<file path="config.mk">
export PLATFORM = asap7
export DESIGN_NAME = craps_controller
export DESIGN_NICKNAME = d
export VERILOG_FILES = /design/src/rtl/craps_controller.sv
export SDC_FILE = /design/constraint.sdc
export NUM_CORES = 1
export LEC_CHECK = 0
export ABC_CLOCK_PERIOD_IN_PS = 370
export BUFFER_PORTS_ARGS = -buffer_cell BUFx2_ASAP7_75t_R
export CAP_MARGIN = 20
export CORE_MARGIN = 1.2
export CORE_UTILIZATION = 45
export CORNER = BC
export CTS_BUF_LIST = BUFx8_ASAP7_75t_R
export CTS_CLUSTER_SIZE = 12
export DETAILED_ROUTE_END_ITERATION = 7
export GPL_TIMING_DRIVEN = 0
export PLACE_DENSITY = 0.69
export SLEW_MARGIN = 25
export SYNTH_ARGS = -nofsm -noshare
export SYNTH_HDL_FRONTEND = slang
export SYNTH_SLANG_ARGS = --single-unit
</file>
<file path="constraint.sdc">
# times in ps, capacitances in fF
create_clock -name clk -period 370 [get_ports clk]
set_input_delay 18.5 -clock clk [delete_from_list [all_inputs] [get_ports clk]]
set_output_delay 18.5 -clock clk [all_outputs]
set_load 2 [all_outputs]
</file>
<file path="src/rtl/craps_controller.sv">
// rtl/craps_controller.sv - craps game controller driving the dice roller.
// Optional win/loss statistics counters are enabled by defining CRAPS_STATS_EN.
module craps_controller #(
  parameter int ROLL_LATENCY = 1,
  parameter int CNT_W        = 8
) (
  input  logic             clk,
  input  logic             rst,
  input  logic             roll_btn,
  input  logic [2:0]       dice1_in,
  input  logic [2:0]       dice2_in,
  output logic             roll,
  output logic [3:0]       sum,
  output logic [3:0]       point,
  output logic             win,
  output logic             lose,
  output logic             result_valid,
  output logic [2:0]       game_state,
  output logic [CNT_W-1:0] roll_count,
  output logic [CNT_W-1:0] wins,
  output logic [CNT_W-1:0] losses
);

  typedef enum logic [2:0] {
    IDLE  = 3'd0,
    REQ   = 3'd1,
    WAIT  = 3'd2,
    EVAL  = 3'd3,
    POINT = 3'd4,
    WIN   = 3'd5,
    LOSE  = 3'd6
  } state_t;

  localparam logic [3:0]       LAT     = 4'(ROLL_LATENCY);
  localparam logic [CNT_W-1:0] CNT_ONE = {{(CNT_W-1){1'b0}}, 1'b1};

  state_t     state;
  logic       roll_btn_q;
  logic [3:0] wait_cnt;
  logic [2:0] d1;
  logic [2:0] d2;
  logic       btn_edge;
  logic       dice_bad;
  logic [3:0] eval_sum;

  assign btn_edge   = roll_btn & ~roll_btn_q;
  assign dice_bad   = (d1 == 3'd0) || (d1 == 3'd7) || (d2 == 3'd0) || (d2 == 3'd7);
  assign eval_sum   = {1'b0, d1} + {1'b0, d2};
  assign game_state = state;

  always_ff @(posedge clk or negedge rst) begin
    if (!rst) begin
      state        <= IDLE;
      roll_btn_q   <= 1'b0;
      wait_cnt     <= 4'd0;
      d1           <= 3'd0;
      d2           <= 3'd0;
      roll         <= 1'b0;
      sum          <= 4'd0;
      point        <= 4'd0;
      win          <= 1'b0;
      lose         <= 1'b0;
      result_valid <= 1'b0;
      roll_count   <= '0;
`ifdef CRAPS_STATS_EN
      wins         <= '0;
      losses       <= '0;
`endif
    end else begin
      roll_btn_q   <= roll_btn;
      roll         <= 1'b0;
      result_valid <= 1'b0;
      case (state)
        IDLE, POINT: begin
          if (btn_edge) begin
            state <= REQ;
            roll  <= 1'b1;
          end
        end
        WIN, LOSE: begin
          // A press after a finished game starts a fresh one.
          if (btn_edge) begin
            state      <= REQ;
            roll       <= 1'b1;
            point      <= 4'd0;
            win        <= 1'b0;
            lose       <= 1'b0;
            roll_count <= '0;
          end
        end
        REQ: begin
          state    <= WAIT;
          wait_cnt <= LAT;
        end
        WAIT: begin
          if (wait_cnt <= 4'd1) begin
            d1    <= dice1_in;
            d2    <= dice2_in;
            state <= EVAL;
          end else begin
            wait_cnt <= wait_cnt - 4'd1;
          end
        end
        EVAL: begin
          if (dice_bad) begin
            // Out-of-range die: silently re-roll.
            state <= REQ;
            roll  <= 1'b1;
          end else begin
            sum          <= eval_sum;
            result_valid <= 1'b1;
            if (roll_count != '1) roll_count <= roll_count + CNT_ONE;
            if ((point == 4'd0 && (eval_sum == 4'd7 || eval_sum == 4'd11)) ||
                (point != 4'd0 && eval_sum == point)) begin
              state <= WIN;
              win   <= 1'b1;
`ifdef CRAPS_STATS_EN
              if (wins != '1) wins <= wins + CNT_ONE;
`endif
            end else if ((point == 4'd0 && (eval_sum == 4'd2 || eval_sum == 4'd3 ||
                                            eval_sum == 4'd12)) ||
                         (point != 4'd0 && eval_sum == 4'd7)) begin
              state <= LOSE;
              lose  <= 1'b1;
`ifdef CRAPS_STATS_EN
              if (losses != '1) losses <= losses + CNT_ONE;
`endif
            end else begin
              if (point == 4'd0) point <= eval_sum;
              state <= POINT;
            end
          end
        end
        default: state <= IDLE;
      endcase
    end
  end

`ifndef CRAPS_STATS_EN
  assign wins   = '0;
  assign losses = '0;
`endif

endmodule

</file>
==> results.toml, run 1 <==
[logic_synthesis]
synth.avg_cell_area_sq_um = 0.137
synth_top_area_share_pct = 42.9
ys_types = 34
synth_largest_area_cell = "DFFASRHQNx1"
syn_inst = 219
yosysWarnings = 1
async_flop_share_pct = 100
ys_ff_latch = 34
synth_area_sq_um = 30.0
ys_seq_area_share_pct = 42.9
ys.flop_type = "DFFASRHQNx1"
synthTopCellsByArea = "DFFASRHQNx1 (43%), BUFx2 (4.9%), OA21x2 (4.8%)"

[global_route]
overflow = 0
m2_usage_pct = 12.8
grt_max_degree = 35
track_usage_pct = 6.10
grt_busiest_layer = "M2"
grt_pass1_wl_um = 868
use_m3_pct = 12.0
grt_pass1_vias = 1969
use_m4_pct = 2.36

[drt]
post_drt_via_cell_ratio = 5.87
wl_um = 544
antenna_left = 0
wire_per_inst_um = 1.47
drcViolationCount = 0
wl_m2_um = 212
drtIter0Drc = 58
vias = 2179
route.m4.wl_um = 38
dr.pass1.iters = 2
wl_m3_um = 269

[timing]
rsz0062_at_grt = "no"
slew_headroom_pct = 63.6
setup_violations = 0
fin_crit_ps = 306
finalSetupTns_ps = 0
fmax_mhz = 3270
hold_viol = 0
worstMarginPinSlew_ps = 116
fin_skew_ps = 1.74
fin_crit_sh_pct = 82.8
drv_slew = 0

[cts]
clock_sinks = 34
htree_levels = 2
clk_latency_ps = 36
cts_inserted_buffers = 5
cts-resized-gates = 0
cts.path.max_buffers = 2
cts-root-buf = "BUFx8"
cts_tree = "done"
clk_pin_slew_worst_paths_ps = 11

[pwr]
ir_worst_vdd_mv = 5.45
power.density_nw_per_um2 = 26100
power_mw = 0.981
p_leak_nw = 19.1

[cells_and_area]
final_common_cell = "BUFx2"
antennaDiodeCount = 0
drive_above_1_share_pct = 37.4
finalNetCount = 323
fillCellCount = 404
area_growth_pct = 25.3
seqCellArea_sq_um = 12.9
mostFrequentLayoutCells = "BUFx2 (59), DFFASRHQNx1 (34), TIEHIx1 (34)"
multi_input_area_sq_um = 13.8

[critical_path]
slowest_stage = "FAx1"
r2r_slack_ps = 64
worstPathMaxFanout = 7
required_ps = 401
crit_top_cell = "OR3x1"
cp-end-kind = "flip-flop"
critPathKind = "reg2reg"
cp-start-kind = "flip-flop"
cp_cell_sequence = "FAx1 > OR3x1 > AO21x1 > OA33x2 > OR3x1 > OA211x2"
critical-path-max-stage-delay_ps = 101
cp_data_arrival_time_ps = 337

[job]
drv_cap = 0

[die]
die_w_um = 10.6
ios = 48
die_area_sq_um = 112
initial_core_util_pct = 47.4
fp.coreArea_sq_um = 63.4
dieHeight_um = 10.6
rows = 29

[placed_design]
gp_congestion = 0.538
dp_hpwl_um = 415
port_buffers = 31

[outcome]
status = "finished clean"

[hold_path]
hold_path.class = "in2async"
-- cells by family (layout without fill, tap and decap cells) --
logic type      count (synthesis)  in the layout  synth area share [%]
compound gates                 47             47                  17.1
xor+xnor                       11             11                  6.07
fa+ha+maj                       2              2                  1.12
buf+inv                        54            100                  10.9
flops                          34             34                  42.9
other cells                     2             50                 0.291
simple gates                   69             69                  21.6
-- synth_stat cells (4+ instances only) --
cell	number
AND2x2	9
AND3x1	11
AO21x1	14
BUFx2	20
DFFASRHQNx1	34
INVx1	28
NAND2x1	12
NOR2x1	9
NOR3x1	4
OA211x2	4
OA21x2	14
OAI21x1	5
OR2x2	7
OR3x1	8
XNOR2x1	4
XNOR2x2	4
-- metal layers --
layer	vias to the layer above	share of wire, %
M7	-	0
M6	0	0
M5	0	4.4
M4	32	7.0
M3	114	49
M2	1195	39
M1	838	-
-- power by group --
group	switching, mW	internal (mW)	leakage (nW)
sequential	0.0593	0.211	3.84
combinational	0.295	0.307	14.4
clock	0.0468	0.0624	0.794
-- critical path: cells and delay by family, from the launching register on --
kind / cells / cell delay, ps
fa+ha+maj: 1 / 101
simple gates: 2 / 57
compound gates: 3 / 78
flops: 1 / 64
-- stage by stage --
step           cell area (sq um)  utilization [%]  hold WS [ps]  setup slack (ps)  cells
3_3_place_gp                36.1             56.9          22.0              67.3    356
6_report                    37.6             59.3          2.85              63.8    371
5_1_grt                     37.6             59.3          5.68              55.1    371
4_1_cts                     37.6             59.3          4.44              65.2    371
3_5_place_dp                36.1             56.9          22.0              68.3    356
2_1_floorplan               32.1                -          1.60              88.9    267
-- area by class of cell --
| class | instances | share of cell area [%] |
|---|---|---|
| Clock inverter | 2 | 0.232 |
| Clock buffer | 5 | 2.32 |
| Sequential cell | 34 | 34.3 |
| Timing Repair Buffer | 39 | 7.56 |
| Buffer | 24 | 5.11 |
| Inverter | 30 | 3.56 |
| Tie cell | 50 | 5.81 |
| Tap cell | 58 | 4.49 |
| Multi-Input combinational cell | 129 | 36.7 |
-- worst paths after layout --
check / start / endpoint / depth (start not counted)
worst min register to register: roll_count[1]$_DFFE_PN0P_ / roll_count[1]$_DFFE_PN0P_ / 1
worst min-delay path: rst / d2[1]$_DFFE_PN0P_ / 1
min in group clk: dice2_in[0] / d2[0]$_DFFE_PN0P_ / 3
max in group asynchronous: rst / roll_count[3]$_DFFE_PN0P_ / 1
worst max register to register: d2[1]$_DFFE_PN0P_ / lose$_DFFE_PN0P_ / 6
worst max-delay path: d2[1]$_DFFE_PN0P_ / lose$_DFFE_PN0P_ / 6
-- state kept, by name, indices dropped and copies added, names as in the netlist --
| register | flops |
|---|---|
| d1 | 3 |
| win | 1 |
| result_valid | 1 |
| roll | 1 |
| roll_count | 8 |
| wait_cnt | 4 |
| point | 4 |
| game_state | 3 |
| d2 | 3 |
| sum | 4 |
| roll_btn_q | 1 |
| lose | 1 |
-- timing repair --
action / in CTS / in global routing
setup buffers: 0 / 0
hold buffers: 8 / 0
endpoints found under the hold margin: 7 / 0
(Power assumes the default switching activity.)
==> inputs of run 2 (changes only) <==
--- a/config.mk
+++ b/config.mk
@@ -5,7 +5,7 @@
 export SDC_FILE = /design/constraint.sdc
 export NUM_CORES = 1
 export LEC_CHECK = 0
-export ABC_CLOCK_PERIOD_IN_PS = 370
+export ABC_CLOCK_PERIOD_IN_PS = 305
 export BUFFER_PORTS_ARGS = -buffer_cell BUFx2_ASAP7_75t_R
 export CAP_MARGIN = 20
 export CORE_MARGIN = 1.2
==> constraint.sdc (replaced) <==
# times in ps, capacitances in fF
create_clock -name clk -period 305 [get_ports clk]
set_input_delay 15.25 -clock clk [delete_from_list [all_inputs] [get_ports clk]]
set_output_delay 15.25 -clock clk [all_outputs]
set_load 2 [all_outputs]
==> run 2 against run 1 <==
Effect of this change:
- sequential share of layout area is 0.24 points lower
- non-clock buffer count is 3 higher
- critical endpoint unchanged
- core utilization is 0.41 points higher
- total power is 25% higher
- maximum frequency is 21% higher
- flip-flop and latch count stayed put
- first-iteration DRC count is 24% lower
- count of clock-buffer cells in the layout stayed put
- via count is 0.46% higher
- clock skew is 0.063 ps lower
- combinational power is 27% higher
- largest power group unchanged
==> results.toml, run 2 (synthesis results as in run 1) <==
[cells_and_area]
mostFrequentLayoutCells = "BUFx2 (59), DFFASRHQNx1 (34), TIEHIx1 (34)"
finalNetCount = 326
largest_reg_flops = 8
antennaDiodeCount = 0
area_growth_pct = 26.2
final_area_sq_um = 37.9
regMostFlops = "roll_count"
drive_above_1_share_pct = 38.0
layoutNonFillerInstCount = 374
final_common_cell = "BUFx2"

[pwr]
ir_worst_vdd_mv = 6.91
power.density_nw_per_um2 = 32400
p_leak_nw = 19.3

[drt]
wl_m3_um = 272
drtIter0Drc = 44
drcViolationCount = 0
topRoutingLayerUsed = "M5"
post_drt_via_cell_ratio = 5.85
route.m4.wl_um = 37
antenna_left = 0
dr.pass1.iters = 2
wl_um = 547
wire_per_inst_um = 1.46
wl_m2_um = 213
vias = 2189

[die]
fp.coreArea_sq_um = 63.4
die_w_um = 10.6
ios = 48
dieHeight_um = 10.6
rows = 29
initial_core_util_pct = 47.4
die_area_sq_um = 112

[timing]
rsz0062_at_grt = "no"
setup_violations = 0
fin_crit_sh_pct = 83.0
worstMarginPinSlew_ps = 115
slew_headroom_pct = 63.9
finalSetupTns_ps = 0
fin_skew_ps = 1.68
fmax_mhz = 3950
drv_slew = 0
hold_viol = 0
fin_crit_ps = 253

[job]
drv_cap = 0

[global_route]
track_usage_pct = 6.10
overflow = 0
grt_max_degree = 35
grt_pass1_wl_um = 868
grt_pass1_vias = 1969

[cts]
clk_latency_ps = 36
cts_inserted_buffers = 5
clock_sinks = 34
cts-resized-gates = 0
cts.path.max_buffers = 2
cts-root-buf = "BUFx8"
clk_pin_slew_worst_paths_ps = 11
cts_tree = "done"
htree_levels = 2

[critical_path]
required_ps = 336
cp_data_arrival_time_ps = 284
critPathKind = "reg2reg"
cp-start-kind = "flip-flop"
worstPathMaxFanout = 7
cp-end-kind = "flip-flop"

[placed_design]
gp_congestion = 0.538
place_area_sq_um = 36.1
dp_hpwl_um = 415
dp.cells = 356
port_buffers = 31

[outcome]
status = "finished clean"

[hold_path]
hold_path.class = "in2async"
## run 2: changes by cell type in the layout (fill, tap and decap cells not counted)
cell / previous run / this run
BUFx3: 2 / 5
## run 2: metrics by stage
stage	utilization, %	hold slack, ps	setup WS (ps)	total power, mW
2_1_floorplan	-	-1.65	23.9	0.945
3_3_place_gp	56.9	18.7	2.33	1.05
3_5_place_dp	56.9	18.8	3.28	1.06
4_1_cts	59.3	1.19	0.184	1.19
5_1_grt	59.7	2.43	43.8	1.27
6_report	59.7	0.0567	51.9	1.23
## run 2: per-layer routing
metal	vias to the layer above	track usage (%)
M7	-	0
M3	118	12.0
M2	1195	12.8
M4	32	2.36
M6	0	0
M1	844	-
M5	0	2.60
## run 2: path summary, 6_finish.rpt
check,startpoint,to,slack [ps],cells after the start
worst max register to register,d1[0]$_DFFE_PN0P_,lose$_DFFE_PN0P_,52,8
min in group clk,roll_btn,roll_btn_q$_DFF_PN0_,5,3
worst min register to register,roll_count[1]$_DFFE_PN0P_,roll_count[1]$_DFFE_PN0P_,45,1
worst min-delay path,rst,d2[1]$_DFFE_PN0P_,0.06,1
worst max-delay path,d1[0]$_DFFE_PN0P_,lose$_DFFE_PN0P_,52,8
max in group asynchronous,rst,roll_count[3]$_DFFE_PN0P_,283,1
## run 2: what timing repair did
item                                    in CTS  in global routing
endpoints found under the setup margin       0                  5
hold buffers                                 8                  0
endpoints found under the hold margin        8                  0
setup buffers                                0                  3
## run 2: critical path, cell delays in order (launching register included)
cell	delay, ps
DFFASRHQNx1	52
OR2x2	25
FAx1	30
BUFx3	20
OR3x1	20
AO21x1	15
OA33x2	37
OR3x1	22
OA211x2	25
## run 2: cell type report
type	count	area [sq um]
plain buffers	24	1.92
inverters	30	1.34
clock buffers	5	0.875
clock inverters	2	0.0875
repair buffers	42	3.11
fillers	402	25.5
flip-flops and latches	34	12.9
well taps	58	1.69
multi-input cells	129	13.8
tie cells	50	2.19
## run 2: power breakdown
part           switching [mW]  internal (mW)  total (mW)
clock                  0.0570         0.0756       0.133
sequential             0.0714          0.256       0.327
combinational           0.366          0.400       0.766
==> inputs of run 3 (changes only) <==
--- a/config.mk
+++ b/config.mk
@@ -5,7 +5,8 @@
 export SDC_FILE = /design/constraint.sdc
 export NUM_CORES = 1
 export LEC_CHECK = 0
-export ABC_CLOCK_PERIOD_IN_PS = 305
+export ABC_AREA = 1
+export ABC_CLOCK_PERIOD_IN_PS = 260
 export BUFFER_PORTS_ARGS = -buffer_cell BUFx2_ASAP7_75t_R
 export CAP_MARGIN = 20
 export CORE_MARGIN = 1.2
@@ -15,7 +16,7 @@
 export CTS_CLUSTER_SIZE = 12
 export DETAILED_ROUTE_END_ITERATION = 7
 export GPL_TIMING_DRIVEN = 0
-export PLACE_DENSITY = 0.69
+export PLACE_DENSITY = 0.68
 export SLEW_MARGIN = 25
 export SYNTH_ARGS = -nofsm -noshare
 export SYNTH_HDL_FRONTEND = slang
==> constraint.sdc (replaced) <==
# times in ps, capacitances in fF
create_clock -name clk -period 260 [get_ports clk]
set_input_delay 13 -clock clk [delete_from_list [all_inputs] [get_ports clk]]
set_output_delay 13 -clock clk [all_outputs]
set_load 2 [all_outputs]
==> run 3 against run 2 <==
Effect of this change:
- first-iteration DRC count is 4.5% lower
- via count is 8.0% higher
- flip-flop and latch count stayed put
- count of clock-buffer cells in the layout stayed put
- core utilization is 0.55 points lower
- total power is 48% higher
- synthesized cell count is 21% higher
- area after synthesis is 14% higher
- setup slack worse by 49 ps
- maximum frequency is 1.4% lower
- highest routed layer unchanged
==> results.toml, run 3 <==
[outcome]
status = "finished clean"

[timing]
fin_skew_ps = 2.25
worstMarginPinSlew_ps = 113
fin_crit_sh_pct = 98.7
hold_viol = 0
setup_violations = 0
timing.final.ws_setup_ps = 3.29
fmax_mhz = 3900
rsz0062_at_grt = "yes"
fin_crit_ps = 257
finalSetupTns_ps = 0
slew_headroom_pct = 64.8
drv_slew = 0

[critical_path]
rr_startpoint = "d1[0]$_DFFE_PN0P_"
required_ps = 283
cp-end-kind = "flip-flop"
slowest_stage = "DFFASRHQNx1"
cp.buffers_inverters = 3
critical_path_cell_count = 12
worstPathMaxFanout = 4
cp_data_arrival_time_ps = 279
critical-path-max-stage-delay_ps = 46
critPathTopFamily = "buffers and inverters"
crit_top_cell = "OAI21x1"
critPathKind = "reg2reg"
r2r_cells = 12
timing.rr.end = "win$_DFFE_PN0P_"
r2r_slack_ps = 3
cp_cell_sequence = "NOR2x1 > INVx1 > FAx1 > BUFx3 > XOR2x2 > OAI21x1 > NOR3x1 > OAI21x1 > OAI21x1 > BUFx3 > AO21x1 > AND2x2"
cp-start-kind = "flip-flop"

[die]
rows = 31
die_area_sq_um = 123
ios = 48
dieHeight_um = 11.1
die_w_um = 11.1
initial_core_util_pct = 47.2
fp.coreArea_sq_um = 72.3

[cells_and_area]
layoutNonFillerInstCount = 431
final_common_cell = "BUFx2"
finalNetCount = 378
area_growth_pct = 25.4
mostFrequentLayoutCells = "BUFx2 (59), INVx1 (37), DFFASRHQNx1 (34), TIEHIx1 (34), AO21x1 (24)"
drive_above_1_share_pct = 34.1
regMostFlops = "roll_count"
fillCellCount = 440
antennaDiodeCount = 0
largest_reg_flops = 8

[pwr]
p_leak_nw = 22.4
ir_worst_vdd_mv = 11.5
power.density_nw_per_um2 = 42300
power_mw = 1.81

[logic_synthesis]
synth_top_area_share_pct = 37.8
ys_types = 36
synthXorXnorAreaFrac_pct = 6.19
synth_area_sq_um = 34.1
synthAdderAreaFrac_pct = 0.982
synth_largest_area_cell = "DFFASRHQNx1"
synthTopCellsByArea = "DFFASRHQNx1 (38%), AO21x1 (6.2%), OAI21x1 (5.8%)"
yosysWarnings = 1
synth.avg_cell_area_sq_um = 0.129
ys_seq_area_share_pct = 37.8
async_flop_share_pct = 100
syn_inst = 264
synth_comb_area_leader = "simple AND/OR/NAND/NOR gates"
synth_compound_area_share_pct = 19.0
yosysMostFrequentCell = "INVx1"
synth_simple_gate_area_share_pct = 24.2
ys.flop_type = "DFFASRHQNx1"
yosys-top-cells-count = "INVx1 (36), DFFASRHQNx1 (34), AO21x1 (24)"
ys_ff_latch = 34

[cts]
cts_tree = "done"
clk_latency_ps = 37
clock_sinks = 34
cts.path.max_buffers = 2
clk_pin_slew_worst_paths_ps = 13
cts-root-buf = "BUFx8"
cts_inserted_buffers = 5
htree_levels = 2

[global_route]
track_usage_pct = 6.32
grt_pass1_wl_um = 1020
grt_pass1_vias = 2261
grt_max_degree = 35
overflow = 0

[job]
drv_cap = 0

[drt]
route.m4.wl_um = 43
drtIter0Drc = 42
post_drt_via_cell_ratio = 5.48
dr.pass1.iters = 2
antenna_left = 0
vias = 2364
wl_m2_um = 231
wl_m3_um = 308
wire_per_inst_um = 1.41
drcViolationCount = 0
wl_um = 606

[placed_design]
place_ws_ps = -42.7
gp_congestion = 0.542
dp.cells = 405
dp_hpwl_um = 473
port_buffers = 31

[hold_path]
hold_path.class = "in2async"
run 3: cell types whose count changed after synthesis, sizes merged, moves of 4 or more:
cell | before | now
NAND2 | 12 | 26
AO21 | 14 | 25
AOI21 | 2 | 11
NAND3 | 0 | 5
INV | 30 | 47
OAI21 | 5 | 17
OA21 | 14 | 6
XOR2 | 3 | 8
OR2 | 7 | 1
OR3 | 10 | 1
NOR2 | 9 | 23
OA211 | 4 | 0
run 3: cells by family (layout without fill, tap and decap cells):
kind of cell | after synthesis | count (layout)
compound gates | 62 | 62
xor+xnor | 13 | 13
fa+ha+maj | 2 | 2
buf+inv | 68 | 125
flops | 34 | 34
other cells | 2 | 50
simple gates | 83 | 83
run 3: worst max-delay path by stage:
stage | startpoint | end | slack (ps)
floorplan | d2[0]$_DFFE_PN0P_ | lose$_DFFE_PN0P_ | -16
global placement | d2[0]$_DFFE_PN0P_ | point[3]$_DFFE_PN0P_ | -41
detailed placement | d2[0]$_DFFE_PN0P_ | point[3]$_DFFE_PN0P_ | -43
CTS | d1[0]$_DFFE_PN0P_ | win$_DFFE_PN0P_ | 1
global route | d1[0]$_DFFE_PN0P_ | win$_DFFE_PN0P_ | -5
finish | d1[0]$_DFFE_PN0P_ | win$_DFFE_PN0P_ | 3
run 3: what timing repair did:
| action | in CTS | in global routing |
|---|---|---|
| hold buffers | 10 | 0 |
| pin swaps | 15 | 4 |
| gates resized for setup | 0 | 0 |
| endpoints found under the setup margin | 8 | 7 |
| hold endpoints to repair | 27 | 0 |
| setup buffers | 7 | 2 |
run 3: stage by stage:
step | utilization, % | hold WS [ps] | instance area, sq um
3_3_place_gp | 55.7 | 15.0 | 40.3
4_1_cts | 59.0 | 8.76 | 42.6
6_report | 59.2 | 6.25 | 42.8
5_1_grt | 59.2 | 9.54 | 42.8
2_1_floorplan | - | -3.90 | 36.2
3_5_place_dp | 55.7 | 15.1 | 40.3
run 3: worst reg2reg max path, stage delays in order, from the launching register on:
cell and delay, ps:
DFFASRHQNx1 46, NOR2x1 13, INVx1 11, FAx1 38, BUFx3 21, XOR2x2 26, OAI21x1 9, NOR3x1 11
OAI21x1 11, OAI21x1 13, BUFx3 17, AO21x1 13, AND2x2 14
run 3: cell type report:
class,count,area [sq um],share of cell area (%)
Buffer,21,1.69,3.95
Clock buffer,5,0.875,2.04
Clock inverter,3,0.204,0.477
Inverter,47,2.26,5.28
Multi-Input combinational cell,160,17.2,40.2
Sequential cell,34,12.9,30.1
Tap cell,62,1.81,4.22
Tie cell,50,2.19,5.11
Timing Repair Buffer,49,3.69,8.62
run 3: per-layer routing:
| metal | vias to the layer above | share of wire [%] | track usage [%] |
|---|---|---|---|
| M1 | 965 | - | - |
| M2 | 1258 | 38 | 13.5 |
| M3 | 112 | 51 | 12.8 |
| M4 | 29 | 7.1 | 2.52 |
| M5 | 0 | 3.5 | 1.96 |
| M6 | 0 | 0 | 0 |
| M7 | - | 0 | 0 |
run 3: power by group:
group / switching, mW / internal, mW
registers: 0.0913 / 0.304
clock network: 0.0764 / 0.0922
logic: 0.702 / 0.546
